==> config.mk <==
export PLATFORM = ihp-sg13g2
export DESIGN_NAME = pc_sequencer
export DESIGN_NICKNAME = d
export VERILOG_FILES = /design/src/rtl/pc_sequencer.sv
export SDC_FILE = /design/constraint.sdc
export NUM_CORES = 1
export LEC_CHECK = 0
export ABC_AREA = 1
export ABC_CLOCK_PERIOD_IN_PS = 6730
export BUFFER_PORTS_ARGS = -buffer_cell sg13g2_buf_2
export CAP_MARGIN = 30
export CORE_ASPECT_RATIO = 1.25
export CORE_MARGIN = 20
export CORE_UTILIZATION = 30
export CTS_CLUSTER_SIZE = 6
export DETAILED_ROUTE_END_ITERATION = 16
export REMOVE_ABC_BUFFERS = 1
export SYNTH_ARGS = -nofsm -noshare
export SYNTH_HDL_FRONTEND = slang
export SYNTH_SLANG_ARGS = --single-unit
export TNS_END_PERCENT = 1
==> constraint.sdc <==
create_clock -name CLK -period 6.73 [get_ports CLK]
set_clock_uncertainty 0.05 [all_clocks]
set_input_delay 1.346 -clock CLK [delete_from_list [all_inputs] [get_ports CLK]]
set_output_delay 1.346 -clock CLK [all_outputs]
set_load 0.01 [all_outputs]
==> src/rtl/pc_sequencer.sv <==
// Multicycle instruction sequencer: owns the PC, walks IF/ID/EXE/MEM/WB and commits one PC update per instruction.
// Optional build macro PC_ALIGN_CHECK_EN redirects misaligned commit targets to TRAP_PC and raises a sticky flag.
module pc_sequencer #(
    parameter logic [31:0] RESET_PC = 32'h0000_0000,
    parameter logic [31:0] TRAP_PC  = 32'h0000_0080
) (
    input  logic        CLK,
    input  logic        RST_n,
    input  logic        imemAck,
    input  logic        instJump,
    input  logic        instJr,
    input  logic        instBranch,
    input  logic        instStore,
    input  logic        instLoad,
    input  logic        instHalt,
    input  logic        zero,
    input  logic [15:0] imm16,
    input  logic [25:0] addr26,
    input  logic [31:0] rsData,
    output logic [31:0] pc,
    output logic [1:0]  pcSrc,
    output logic        pcWrite,
    output logic        irWrite,
    output logic        imemReq,
    output logic [2:0]  state,
    output logic        halted,
    output logic        misaligned
);

    typedef enum logic [2:0] {
        ST_IF   = 3'b000,
        ST_ID   = 3'b001,
        ST_EXE  = 3'b010,
        ST_MEM  = 3'b011,
        ST_WB   = 3'b100,
        ST_HALT = 3'b101
    } state_t;

    localparam logic [1:0] SRC_PC4 = 2'b00;
    localparam logic [1:0] SRC_BR  = 2'b01;
    localparam logic [1:0] SRC_REG = 2'b10;
    localparam logic [1:0] SRC_JMP = 2'b11;

    state_t      state_r;
    state_t      state_nxt_s;
    logic [31:0] pc_r;
    logic [31:0] pc_nxt_s;
    logic        br_r;
    logic        st_r;
    logic        ld_r;
    logic        commit_s;
    logic        irw_s;
    logic        req_s;
    logic [1:0]  src_s;
    logic [31:0] pc4_s;
    logic [31:0] br_tgt_s;
    logic [31:0] jmp_tgt_s;
    logic [31:0] tgt_s;

    assign pc4_s     = pc_r + 32'd4;
    assign br_tgt_s  = pc4_s + {{14{imm16[15]}}, imm16, 2'b00};
    assign jmp_tgt_s = {pc4_s[31:28], addr26, 2'b00};

    // State register, PC register and the instruction class captured in ID.
    always_ff @(posedge CLK or negedge RST_n) begin
        if (!RST_n) begin
            state_r <= ST_IF;
            pc_r    <= RESET_PC;
            br_r    <= 1'b0;
            st_r    <= 1'b0;
            ld_r    <= 1'b0;
        end else begin
            state_r <= state_nxt_s;
            if (commit_s) begin
                pc_r <= pc_nxt_s;
            end else begin
                pc_r <= pc_r;
            end
            // Branch outranks store, store outranks load; ALU is none of them.
            if (state_r == ST_ID) begin
                br_r <= instBranch;
                st_r <= ~instBranch & instStore;
                ld_r <= ~instBranch & ~instStore & instLoad;
            end else begin
                br_r <= br_r;
                st_r <= st_r;
                ld_r <= ld_r;
            end
        end
    end

    // Next-state decode and the per-state strobes.
    always_comb begin
        state_nxt_s = state_r;
        commit_s    = 1'b0;
        irw_s       = 1'b0;
        req_s       = 1'b0;
        src_s       = SRC_PC4;
        case (state_r)
            ST_IF: begin
                req_s = 1'b1;
                if (imemAck) begin
                    irw_s       = 1'b1;
                    state_nxt_s = ST_ID;
                end else begin
                    state_nxt_s = ST_IF;
                end
            end
            ST_ID: begin
                if (instHalt) begin
                    state_nxt_s = ST_HALT;
                end else if (instJr) begin
                    commit_s    = 1'b1;
                    src_s       = SRC_REG;
                    state_nxt_s = ST_IF;
                end else if (instJump) begin
                    commit_s    = 1'b1;
                    src_s       = SRC_JMP;
                    state_nxt_s = ST_IF;
                end else begin
                    state_nxt_s = ST_EXE;
                end
            end
            ST_EXE: begin
                if (br_r) begin
                    commit_s    = 1'b1;
                    src_s       = zero ? SRC_BR : SRC_PC4;
                    state_nxt_s = ST_IF;
                end else if (st_r || ld_r) begin
                    state_nxt_s = ST_MEM;
                end else begin
                    state_nxt_s = ST_WB;
                end
            end
            ST_MEM: begin
                if (st_r) begin
                    commit_s    = 1'b1;
                    state_nxt_s = ST_IF;
                end else begin
                    state_nxt_s = ST_WB;
                end
            end
            ST_WB: begin
                commit_s    = 1'b1;
                state_nxt_s = ST_IF;
            end
            ST_HALT: begin
                state_nxt_s = ST_HALT;
            end
            default: begin
                state_nxt_s = ST_IF;
            end
        endcase
    end

    // Commit target selection.
    always_comb begin
        tgt_s = pc4_s;
        case (src_s)
            SRC_PC4: tgt_s = pc4_s;
            SRC_BR:  tgt_s = br_tgt_s;
            SRC_REG: tgt_s = rsData;
            SRC_JMP: tgt_s = jmp_tgt_s;
            default: tgt_s = pc4_s;
        endcase
    end

`ifdef PC_ALIGN_CHECK_EN
    logic misaligned_r;
    logic trap_s;

    function automatic logic is_misaligned(input logic [1:0] low_bits);
        return (low_bits != 2'b00);
    endfunction

    // A misaligned target is replaced by the trap vector.
    always_comb begin
        trap_s = commit_s & is_misaligned(tgt_s[1:0]);
        if (trap_s) begin
            pc_nxt_s = TRAP_PC;
        end else begin
            pc_nxt_s = tgt_s;
        end
    end

    // Sticky misaligned flag, cleared only by reset.
    always_ff @(posedge CLK or negedge RST_n) begin
        if (!RST_n) begin
            misaligned_r <= 1'b0;
        end else if (trap_s) begin
            misaligned_r <= 1'b1;
        end else begin
            misaligned_r <= misaligned_r;
        end
    end

    assign misaligned = misaligned_r;
`else
    // Targets are written unmodified.
    always_comb begin
        pc_nxt_s = tgt_s;
    end

    assign misaligned = 1'b0;
`endif

    // Strobes are held off while reset is applied so no partial fetch or commit escapes.
    assign pcWrite = commit_s & RST_n;
    assign irWrite = irw_s & RST_n;
    assign imemReq = req_s & RST_n;
    assign pcSrc   = src_s;
    assign pc      = pc_r;
    assign state   = state_r;
    assign halted  = (state_r == ST_HALT);

endmodule

==> flow_summary_export.csv, run 1 <==
group,metric,value,unit
cells_and_area,final_nets,850,
power,leakage,920.5,nW
cells_and_area,regArea,1862,sq um
worst_setup_path,crit_start,"imm16[0]",
logic_synthesis,yosysWarningCount,1,
logic_synthesis,syn-cell-area,7036,sq um
logic_synthesis,yosysTopAreaCellShare,0.2646,
timing,worst_pin_slew,331.0,ps
global_route,grt_max_degree,9,
logic_synthesis,avgSynthCellArea,11.37,sq um
worst_setup_path,reg2reg_slack,3520,ps
placement,dp.cells,755,
placement,dp_hpwl,15.66,mm
cells_and_area,drive_gt1_frac,0.2258,
logic_synthesis,synth_compound_area_frac,0.1474,
global_route,grt_pass1_wl,27.94,mm
timing,slew_headroom,0.8680,
drt,ant_nets,0,
run_status,status,"finished clean",
global_route,grtUsageTotal,0.06681,
worst_setup_path,worstPathMaxFanout,3,
clocking,insertion_delay,180,ps
worst_setup_path,worstPathRequired,6730,ps
logic_synthesis,synth_comb_area_leader,"simple AND/OR/NAND/NOR gates",
die,ios,126,
logic_synthesis,netlist_top_cells_area,"dfrbpq_1, nor2_1, xnor2_1, inv_1, nand2_1",
drt,viasPerCell,5.650,
timing,worst_slack,2958,ps
cells_and_area,num_antenna_cells,0,
timing,setup_viol,0,
clocking,clock_sinks,38,
logic_synthesis,syn_inst,619,
die,core,22750,sq um
timing,hold_viol_final,0,
cells_and_area,syn_to_final_growth,19.21,%
clocking,cts.repair.resized,0,
drt,post_drt_wl_per_cell,24.22,microns
worst_setup_path,crit_path_frequent_cell,"nand2_1",
placement,place.gp.congestion,0.5340,
timing,rsz0062_at_grt,"false",
clocking,cts_hold_buf,0,
logic_synthesis,synth_common_cells,"nor2_1, inv_1, nand2_1",
cells_and_area,finalNonFillerCells,766,
worst_setup_path,worst_r2r_path_depth,32,
drt,first_pass_iters,4,
global_route,grt_pass1_vias,4375,
clocking,clk_pin_slew,30,ps
worst_setup_path,cp.arrival,3770,ps
die,dieArea,37380,sq um
global_route,grt_overflow,0,
power,p_per_area,166.4,nW/um^2
drt,drc_errors,0,
timing,drv_fanout,0,
logic_synthesis,synth_seq_cells,38,
drt,routed-via-count,4328,
clocking,cts_tree,"built",
logic_synthesis,yosysSeqAreaShare,0.2646,
worst_setup_path,slowest_delay,110,ps
die,initial_core_util,0.3093,
die,taps,0,
timing,post-route-period-util,0.5605,
worst_setup_path,endpoint,"pc[30]",
logic_synthesis,synth-xor-area-share,0.08253,
clocking,h-tree-depth,3,
clocking,post-cts-setup-buffer-count,0,
clocking,numCtsBuffers,9,
worst_setup_path,r2r-end,"pc[31]",
timing,tns,0,ps
logic_synthesis,yosysTopAreaCell,"dfrbpq_1",
worst_setup_path,worstSetupPathType,"in2reg",
worst_setup_path,timing.rr.start,"pc[2]",
cells_and_area,utilization,0.3687,
die,rows,44,
logic_synthesis,yosysMostFrequentCell,"nor2_1",
placement,port_buffers,124,
global_route,antenna_found_initial,0,
power,ir_drop,1.288,mV
clocking,cts_buffer_depth,2,
cells_and_area,multiInputGateArea,4398,sq um
cells_and_area,fill_cells,1574,
drt,wirelength,18.55,mm
logic_synthesis,yosys.area_share.simple,0.3951,
timing,max_freq,265.1,MHz
job,maxCapViolations,0,
worst_hold_path,hold_class,"reg2reg",
logic_synthesis,synth_cell_types,30,
logic_synthesis,muxShareOfSynthArea,0,
clocking,root_buffer,"buf_8",
placement,pre_cts_ws,2807,ps
timing,period_needed,3772,ps
die,die_w,177.0,microns
timing,slew_violations,0,
worst_setup_path,cp-end-kind,"register",
worst_setup_path,cp_slowest_cell,"nand3_1",
worst_setup_path,startpoint_type,"input port",
drt,drt_iter0_markers,195,
logic_synthesis,synth_ff_type,"dfrbpq_1",
die,die_y,211.2,microns
routing by layer:
metal / global-route usage / wire, microns / vias up
Metal1: - / - / 2336
Metal2: 0.1631 / 9726 / 1924
Metal3: 0.1094 / 8452 / 68
Metal4: 0.0003606 / 372 / 0
Metal5: 0 / 0 / -
worst max-delay path, delay by kind of cell:
| family | cells | cell delay, ps |
|---|---|---|
| simple gates | 30 | 2060 |
| buf+inv | 3 | 130 |
| compound gates | 3 | 230 |
power by group:
part           total, mW  internal [mW]  switching, mW
clock              0.167         0.0990         0.0672
sequential         0.491          0.437         0.0539
combinational      0.738          0.300          0.437
through the flow:
stage               power [mW]  hold WS [ps]  cell area, sq um
global placement         1.228         239.9              8165
finish                   1.396         256.4              8388
global route             1.510         282.0              8388
floorplan               0.9995         232.3              6800
CTS                      1.405         256.2              8388
detailed placement       1.233         244.9              8165
logic make-up after synthesis:
kind of cell,after synthesis
xor gates and xnor gates,40
buffers and inverters,117
DFF,38
and+or+nand+nor,323
AOI/OAI and AO/OA,100
other,1
layout make-up:
class / instances / area share
clock buffer: 9 / 0.02531
clock inverter: 2 / 0.001298
inverter: 96 / 0.06360
multi-input combinational: 463 / 0.5243
sequential: 38 / 0.2219
tie: 1 / 0.0008652
timing repair buffer: 157 / 0.1627
cell usage in the layout (no fill, tap or decap), types with 10 or more instances in the layout:
cell        n
nor2_2     14
a21oi_1    29
buf_2     124
a221oi_1   10
inv_1      92
buf_1      33
nand2_1    67
o21ai_1    25
nor2_1     93
nor2b_1    40
xnor2_1    38
nand2b_1   18
dfrbpq_1   38
nand3_1    31
a22oi_1    31
nor4_1     20
nand2_2    18
worst min path at each step:
stage / to / startpoint / depth (start not counted)
2_1_floorplan: br_r / br_r / 2
3_3_place_gp: pc[0] / pc[0] / 2
3_5_place_dp: pc[1] / pc[1] / 2
4_1_cts: pc[1] / pc[1] / 2
5_1_grt: pc[1] / pc[1] / 2
6_report: br_r / br_r / 2
registers in the layout, summed over array words and instances (netlist names):
name	flops
st_r	1
pc	32
br_r	1
state	3
ld_r	1
Power figures use the tool's default switching activity.
==> run 2: changes to the inputs <==
Settings changed: ABC_AREA 1 to 0, ABC_CLOCK_PERIOD_IN_PS 6730 to 3350.
Clock period 6.73 ns to 3.35 ns, I/O delays scaled along.
==> run 2 against run 1 <==
- global-route usage rose by 0.83 points
- final area is 22% higher
- via count is 33% higher
- sequential share of layout area is 4.0 points lower
- non-clock buffer count grew 44
- utilization decreased by 1.9 points
- clock power grew 100%
- first-iteration DRC count is 58% higher
- critical endpoint is now pc[27]
- largest cell class unchanged
==> flow_summary_export.csv, run 2 <==
group,metric,value,unit
logic_synthesis,netlist_top_cells_area,"dfrbpq_1, o21ai_1, xnor2_1, a21oi_1, buf_1",
placement,port_buffers,124,
worst_setup_path,worstPathRequired,3350,ps
drt,drt_iter0_markers,309,
die,dieArea,45890,sq um
die,die_y,234.6,microns
global_route,grt_max_degree,9,
logic_synthesis,syn-cell-area,9085,sq um
worst_setup_path,cp.arrival,2910,ps
placement,dp.cells,883,
logic_synthesis,yosys.area_share.simple,0.3134,
worst_hold_path,whs_path_depth,2,
timing,drv_fanout,0,
placement,place.gp.congestion,0.5692,
logic_synthesis,synth-xor-area-share,0.09268,
die,rows,50,
cells_and_area,drive_gt1_frac,0.1655,
power,power,3.244,mW
clocking,cts_tree,"built",
placement,pre_cts_ws,307.9,ps
drt,viasPerCell,6.453,
worst_setup_path,worstPathMaxFanout,6,
worst_hold_path,min-delay-start,"pc[1]",
timing,max_freq,343.3,MHz
logic_synthesis,synth_seq_cells,38,
cells_and_area,layout_commonest_cell,"buf_2",
logic_synthesis,synth_common_cells,"o21ai_1, a21oi_1, buf_1",
drt,routed-via-count,5769,
clocking,clock_sinks,38,
logic_synthesis,synth_ff_type,"dfrbpq_1",
timing,setup_viol,0,
global_route,grt_pass1_wl,39.51,mm
drt,first_pass_iters,4,
clocking,cts_hold_buf,0,
timing,worst_pin_slew,463.7,ps
logic_synthesis,synth_cell_types,37,
clocking,numCtsBuffers,9,
job,maxCapViolations,0,
cells_and_area,fill_cells,2028,
cells_and_area,syn_to_final_growth,12.70,%
logic_synthesis,syn_inst,763,
placement,place_area,10020,sq um
power,ir_drop,5.627,mV
worst_setup_path,startpoint_type,"input port",
global_route,grtUsageTotal,0.07508,
worst_setup_path,worst_r2r_path_depth,14,
cells_and_area,num_antenna_cells,0,
timing,slew_violations,0,
power,p_per_area,316.8,nW/um^2
die,ios,126,
cells_and_area,final_nets,978,
die,initial_core_util,0.3100,
timing,tns,0,ps
clocking,clk_pin_slew,30,ps
run_status,status,"finished clean",
drt,wirelength,26.24,mm
clocking,cts_buffer_depth,2,
worst_setup_path,timing.rr.start,"pc[3]",
logic_synthesis,synth_comb_area_leader,"simple AND/OR/NAND/NOR gates",
logic_synthesis,yosysTopAreaCell,"dfrbpq_1",
timing,hold_viol_final,0,
logic_synthesis,muxShareOfSynthArea,0.01997,
worst_hold_path,hold_end,"pc[1]",
placement,dp_hpwl,21.59,mm
clocking,post-cts-setup-buffer-count,0,
worst_setup_path,cp-end-kind,"register",
logic_synthesis,avgSynthCellArea,11.91,sq um
cells_and_area,final_cell_area,10240,sq um
worst_setup_path,reg2reg_slack,530,ps
drt,drc_errors,0,
logic_synthesis,yosysWarningCount,1,
global_route,grt_overflow,0,
timing,rsz0062_at_grt,"false",
clocking,insertion_delay,180,ps
logic_synthesis,yosysTopAreaCellShare,0.2049,
power,leakage,1218,nW
clocking,root_buffer,"buf_8",
cells_and_area,largest_reg_flops,32,
global_route,antenna_found_initial,0,
cells_and_area,finalNonFillerCells,894,
logic_synthesis,yosysMostFrequentCell,"o21ai_1",
timing,period_needed,2913,ps
die,die_w,195.6,microns
clocking,cts.repair.resized,0,
global_route,grt_pass1_vias,5803,
worst_setup_path,worstSetupPathType,"in2reg",
die,core,29300,sq um
drt,ant_nets,0,
clocking,h-tree-depth,3,
drt,post_drt_wl_per_cell,29.35,microns
timing,whs,243.5,ps
worst_setup_path,r2r-end,"pc[27]",
logic_synthesis,yosysSeqAreaShare,0.2049,
logic_synthesis,synth_compound_area_frac,0.2627,
worst_hold_path,hold_class,"reg2reg",
timing,slew_headroom,0.8151,
timing,post-route-period-util,0.8696,
die,taps,0,
cells_and_area,final_cell_mix,"buf_2, o21ai_1, buf_1",
cells_and_area,utilization,0.3494,
timing,worst_slack,437.0,ps
-- run 2: cell types whose count changed in the layout (fill, tap and decap cells not counted), moves of 21 or more --
cell      change
o21ai_1      +64
inv_1        -53
nor2_1       -34
nor2b_1      -31
buf_1        +42
a221oi_1     +21
and2_1       +21
a21oi_1      +37
-- run 2: worst max-delay path by stage --
stage	start	endpoint	slack, ps	cells past startpoint
3_5_place_dp	imm16[0]	pc[27]	310	14
2_1_floorplan	instHalt	pcWrite	-180	4
5_1_grt	pc[4]	pc[27]	220	15
6_report	imm16[0]	pc[27]	440	14
4_1_cts	imm16[0]	pc[27]	500	14
3_3_place_gp	imm16[2]	pc[21]	330	14
-- run 2: cell families after synthesis --
logic type      after synthesis
xor+xnor                     58
simple gates                306
other cells                   1
mux                          10
compound gates              232
flops                        38
buf+inv                     118
-- run 2: power breakdown --
| part | total [mW] | internal, mW | switching (mW) |
|---|---|---|---|
| combinational | 1.90 | 0.767 | 1.13 |
| sequential | 1.01 | 0.867 | 0.142 |
| clock | 0.337 | 0.199 | 0.137 |
| total | 3.24 | 1.83 | 1.41 |
-- run 2: layer usage --
| layer | wire length [microns] | track usage |
|---|---|---|
| Metal3 | 12060 | 0.1233 |
| Metal2 | 13430 | 0.1826 |
| Metal4 | 756 | 0.0009756 |
| Metal5 | 0 | 0 |
-- run 2: final cells by class --
class                      instances  area (sq um)  share of cell area
clock buffer                       9         212.3             0.02073
tie                                1         7.258           0.0007088
multi-input combinational        606          6258              0.6112
clock inverter                     2         10.89            0.001063
timing repair buffer             201          1687              0.1648
sequential                        38          1862              0.1818
inverter                          37         201.4             0.01967
-- run 2: critical path: stages --
cell and delay [ps]:
buf_2 80, nor2_1 70, a221oi_1 260, a21oi_1 150, or4_1 310, a221oi_1 200
o21ai_1 170, a221oi_1 240, buf_1 200, or3_1 150, a221oi_1 110, xnor2_1 130
a21oi_1 100, a21oi_1 70
==> run 3: changes to the inputs <==
Settings changed: REMOVE_ABC_BUFFERS 1 to default, SETUP_SLACK_MARGIN from default to 0.05.
==> run 3 against run 2 <==
- clock power decreased by 1%
- fmax decreased by 1.3%
- combinational power about the same
- register-to-register slack got worse by 130 ps
- wire length decreased by 0.58%
- via count increased by 1.6%
- non-clock buffer count decreased by 5
- sequential power about the same
- final area decreased by 0.39%
- global-route usage about the same
- die area unchanged
==> flow_summary_export.csv, run 3 (synthesis gave the netlist of run 2 again) <==
group,metric,value,unit
run_status,status,"finished clean",
timing,worst_pin_slew,389.5,ps
worst_setup_path,path_delay_family,"simple AND/OR/NAND/NOR gates",
worst_setup_path,timing.rr.start,"pc[5]",
die,initial_core_util,0.3100,
clocking,clock_sinks,38,
timing,post-route-period-util,0.8812,
global_route,grt_pass1_wl,38.99,mm
die,rows,50,
timing,period_needed,2952,ps
worst_setup_path,startpoint_type,"register",
cells_and_area,regArea,1862,sq um
clocking,post-cts-setup-buffer-count,0,
cells_and_area,syn_to_final_growth,12.26,%
cells_and_area,drive_gt1_frac,0.1642,
placement,place_area,9976,sq um
drt,viasPerCell,6.593,
clocking,numCtsBuffers,9,
timing,max_freq,338.8,MHz
worst_setup_path,cp-end-kind,"register",
global_route,grt_pass1_vias,5727,
drt,routed-via-count,5861,
worst_setup_path,worstSetupPathType,"reg2reg",
placement,place.gp.congestion,0.5645,
worst_setup_path,reg2reg_slack,400,ps
drt,first_pass_iters,5,
worst_setup_path,worst_r2r_path_depth,13,
drt,wl_metal2,13.84,mm
worst_setup_path,r2r-end,"pc[28]",
worst_setup_path,slowest_delay,400,ps
worst_hold_path,hold_class,"reg2reg",
power,leakage,1219,nW
cells_and_area,final_nets,973,
die,dieArea,45890,sq um
clocking,clk_pin_slew,30,ps
global_route,grt_max_degree,9,
timing,setup_viol,0,
drt,metal4WireLength,842,microns
power,ir_drop,6.540,mV
clocking,root_buffer,"buf_8",
worst_setup_path,cp_slowest_cell,"nor4_2",
worst_setup_path,crit_start,"pc[5]",
cells_and_area,final_cell_area,10200,sq um
clocking,cts.repair.resized,0,
clocking,cts_hold_buf,0,
drt,route.metal3.wl,11.41,mm
worst_setup_path,cp_num_buf_inv,1,
cells_and_area,num_antenna_cells,0,
die,core,29300,sq um
timing,tns,0,ps
logic_synthesis,synth_nets,847,
timing,slew_violations,0,
worst_setup_path,endpoint,"pc[28]",
worst_setup_path,path_cells,"nand4_1, nor4_2, nand3_1, xnor2_1, buf_1, and2_1, a21o_1, and3_1, o21ai_1, nor4_1, nor2_1, and3_1, nor4_2",
die,ios,126,
cells_and_area,finalNonFillerCells,889,
clocking,insertion_delay,180,ps
placement,dp_hpwl,21.59,mm
timing,hold_viol_final,0,
die,die_y,234.6,microns
drt,drt_iter0_markers,462,
global_route,grtUsageTotal,0.07474,
timing,slew_headroom,0.8447,
global_route,antenna_found_initial,0,
worst_setup_path,worstPathRequired,3350,ps
placement,dp.cells,878,
cells_and_area,multiInputGateArea,6258,sq um
drt,wirelength,26.09,mm
drt,post_drt_wl_per_cell,29.35,microns
timing,drv_fanout,0,
worst_setup_path,cp.arrival,2950,ps
drt,drc_errors,0,
cells_and_area,layout_commonest_cell,"buf_2",
placement,port_buffers,124,
global_route,grt_overflow,0,
clocking,h-tree-depth,3,
timing,rsz0062_at_grt,"false",
die,die_w,195.6,microns
drt,ant_nets,0,
clocking,cts_tree,"built",
die,taps,0,
power,p_per_area,318.8,nW/um^2
worst_setup_path,worstPathMaxFanout,8,
job,maxCapViolations,0,
cells_and_area,final_cell_mix,"buf_2, o21ai_1, buf_1",
clocking,cts_buffer_depth,2,
cells_and_area,fill_cells,2035,
worst_setup_path,cp.depth,13,
cells_and_area,largest_reg_flops,32,
-- run 3: stage by stage --
step | utilization | hold slack, ps | setup WS [ps] | total power [mW]
after floorplan | - | 237.3 | 531.0 | 2.390
after global placement | 0.3404 | 247.6 | 290.5 | 2.888
after detailed placement | 0.3404 | 248.1 | 282.1 | 2.909
after CTS | 0.3481 | 256.3 | 445.9 | 3.249
after global routing | 0.3481 | 271.7 | 162.8 | 3.498
final | 0.3481 | 249.6 | 398.0 | 3.252
-- run 3: layout make-up --
class                           count  area share
Tie cell                            1   0.0007116
Sequential cell                    38      0.1825
Clock inverter                      2    0.001067
Clock buffer                        9     0.02081
Inverter                           37     0.01975
Multi-Input combinational cell    606      0.6136
Timing Repair Buffer              196      0.1615
-- run 3: per-layer routing --
metal,share of wire,global-route usage
Metal2,0.53,0.1936
Metal3,0.44,0.1144
Metal4,0.032,0.0001951
Metal5,0,0
-- run 3: worst min path at each step --
stage	start	endpoint	slack, ps	cells after the start
after floorplan	ld_r	ld_r	240	2
after global placement	pc[1]	pc[1]	250	2
after detailed placement	pc[1]	pc[1]	250	2
after CTS	pc[1]	pc[1]	260	2
after global routing	pc[1]	pc[1]	270	2
final	pc[0]	pc[0]	250	2
-- run 3: worst min-delay path: stages (launching register included) --
cell and delay (ps):
dfrbpq_1 170, inv_1 30, o21ai_1 60
-- run 3: report_power, final --
group	internal [mW]	switching [mW]	total, mW
clock network	0.199	0.132	0.332
registers	0.867	0.139	1.01
logic	0.762	1.15	1.91
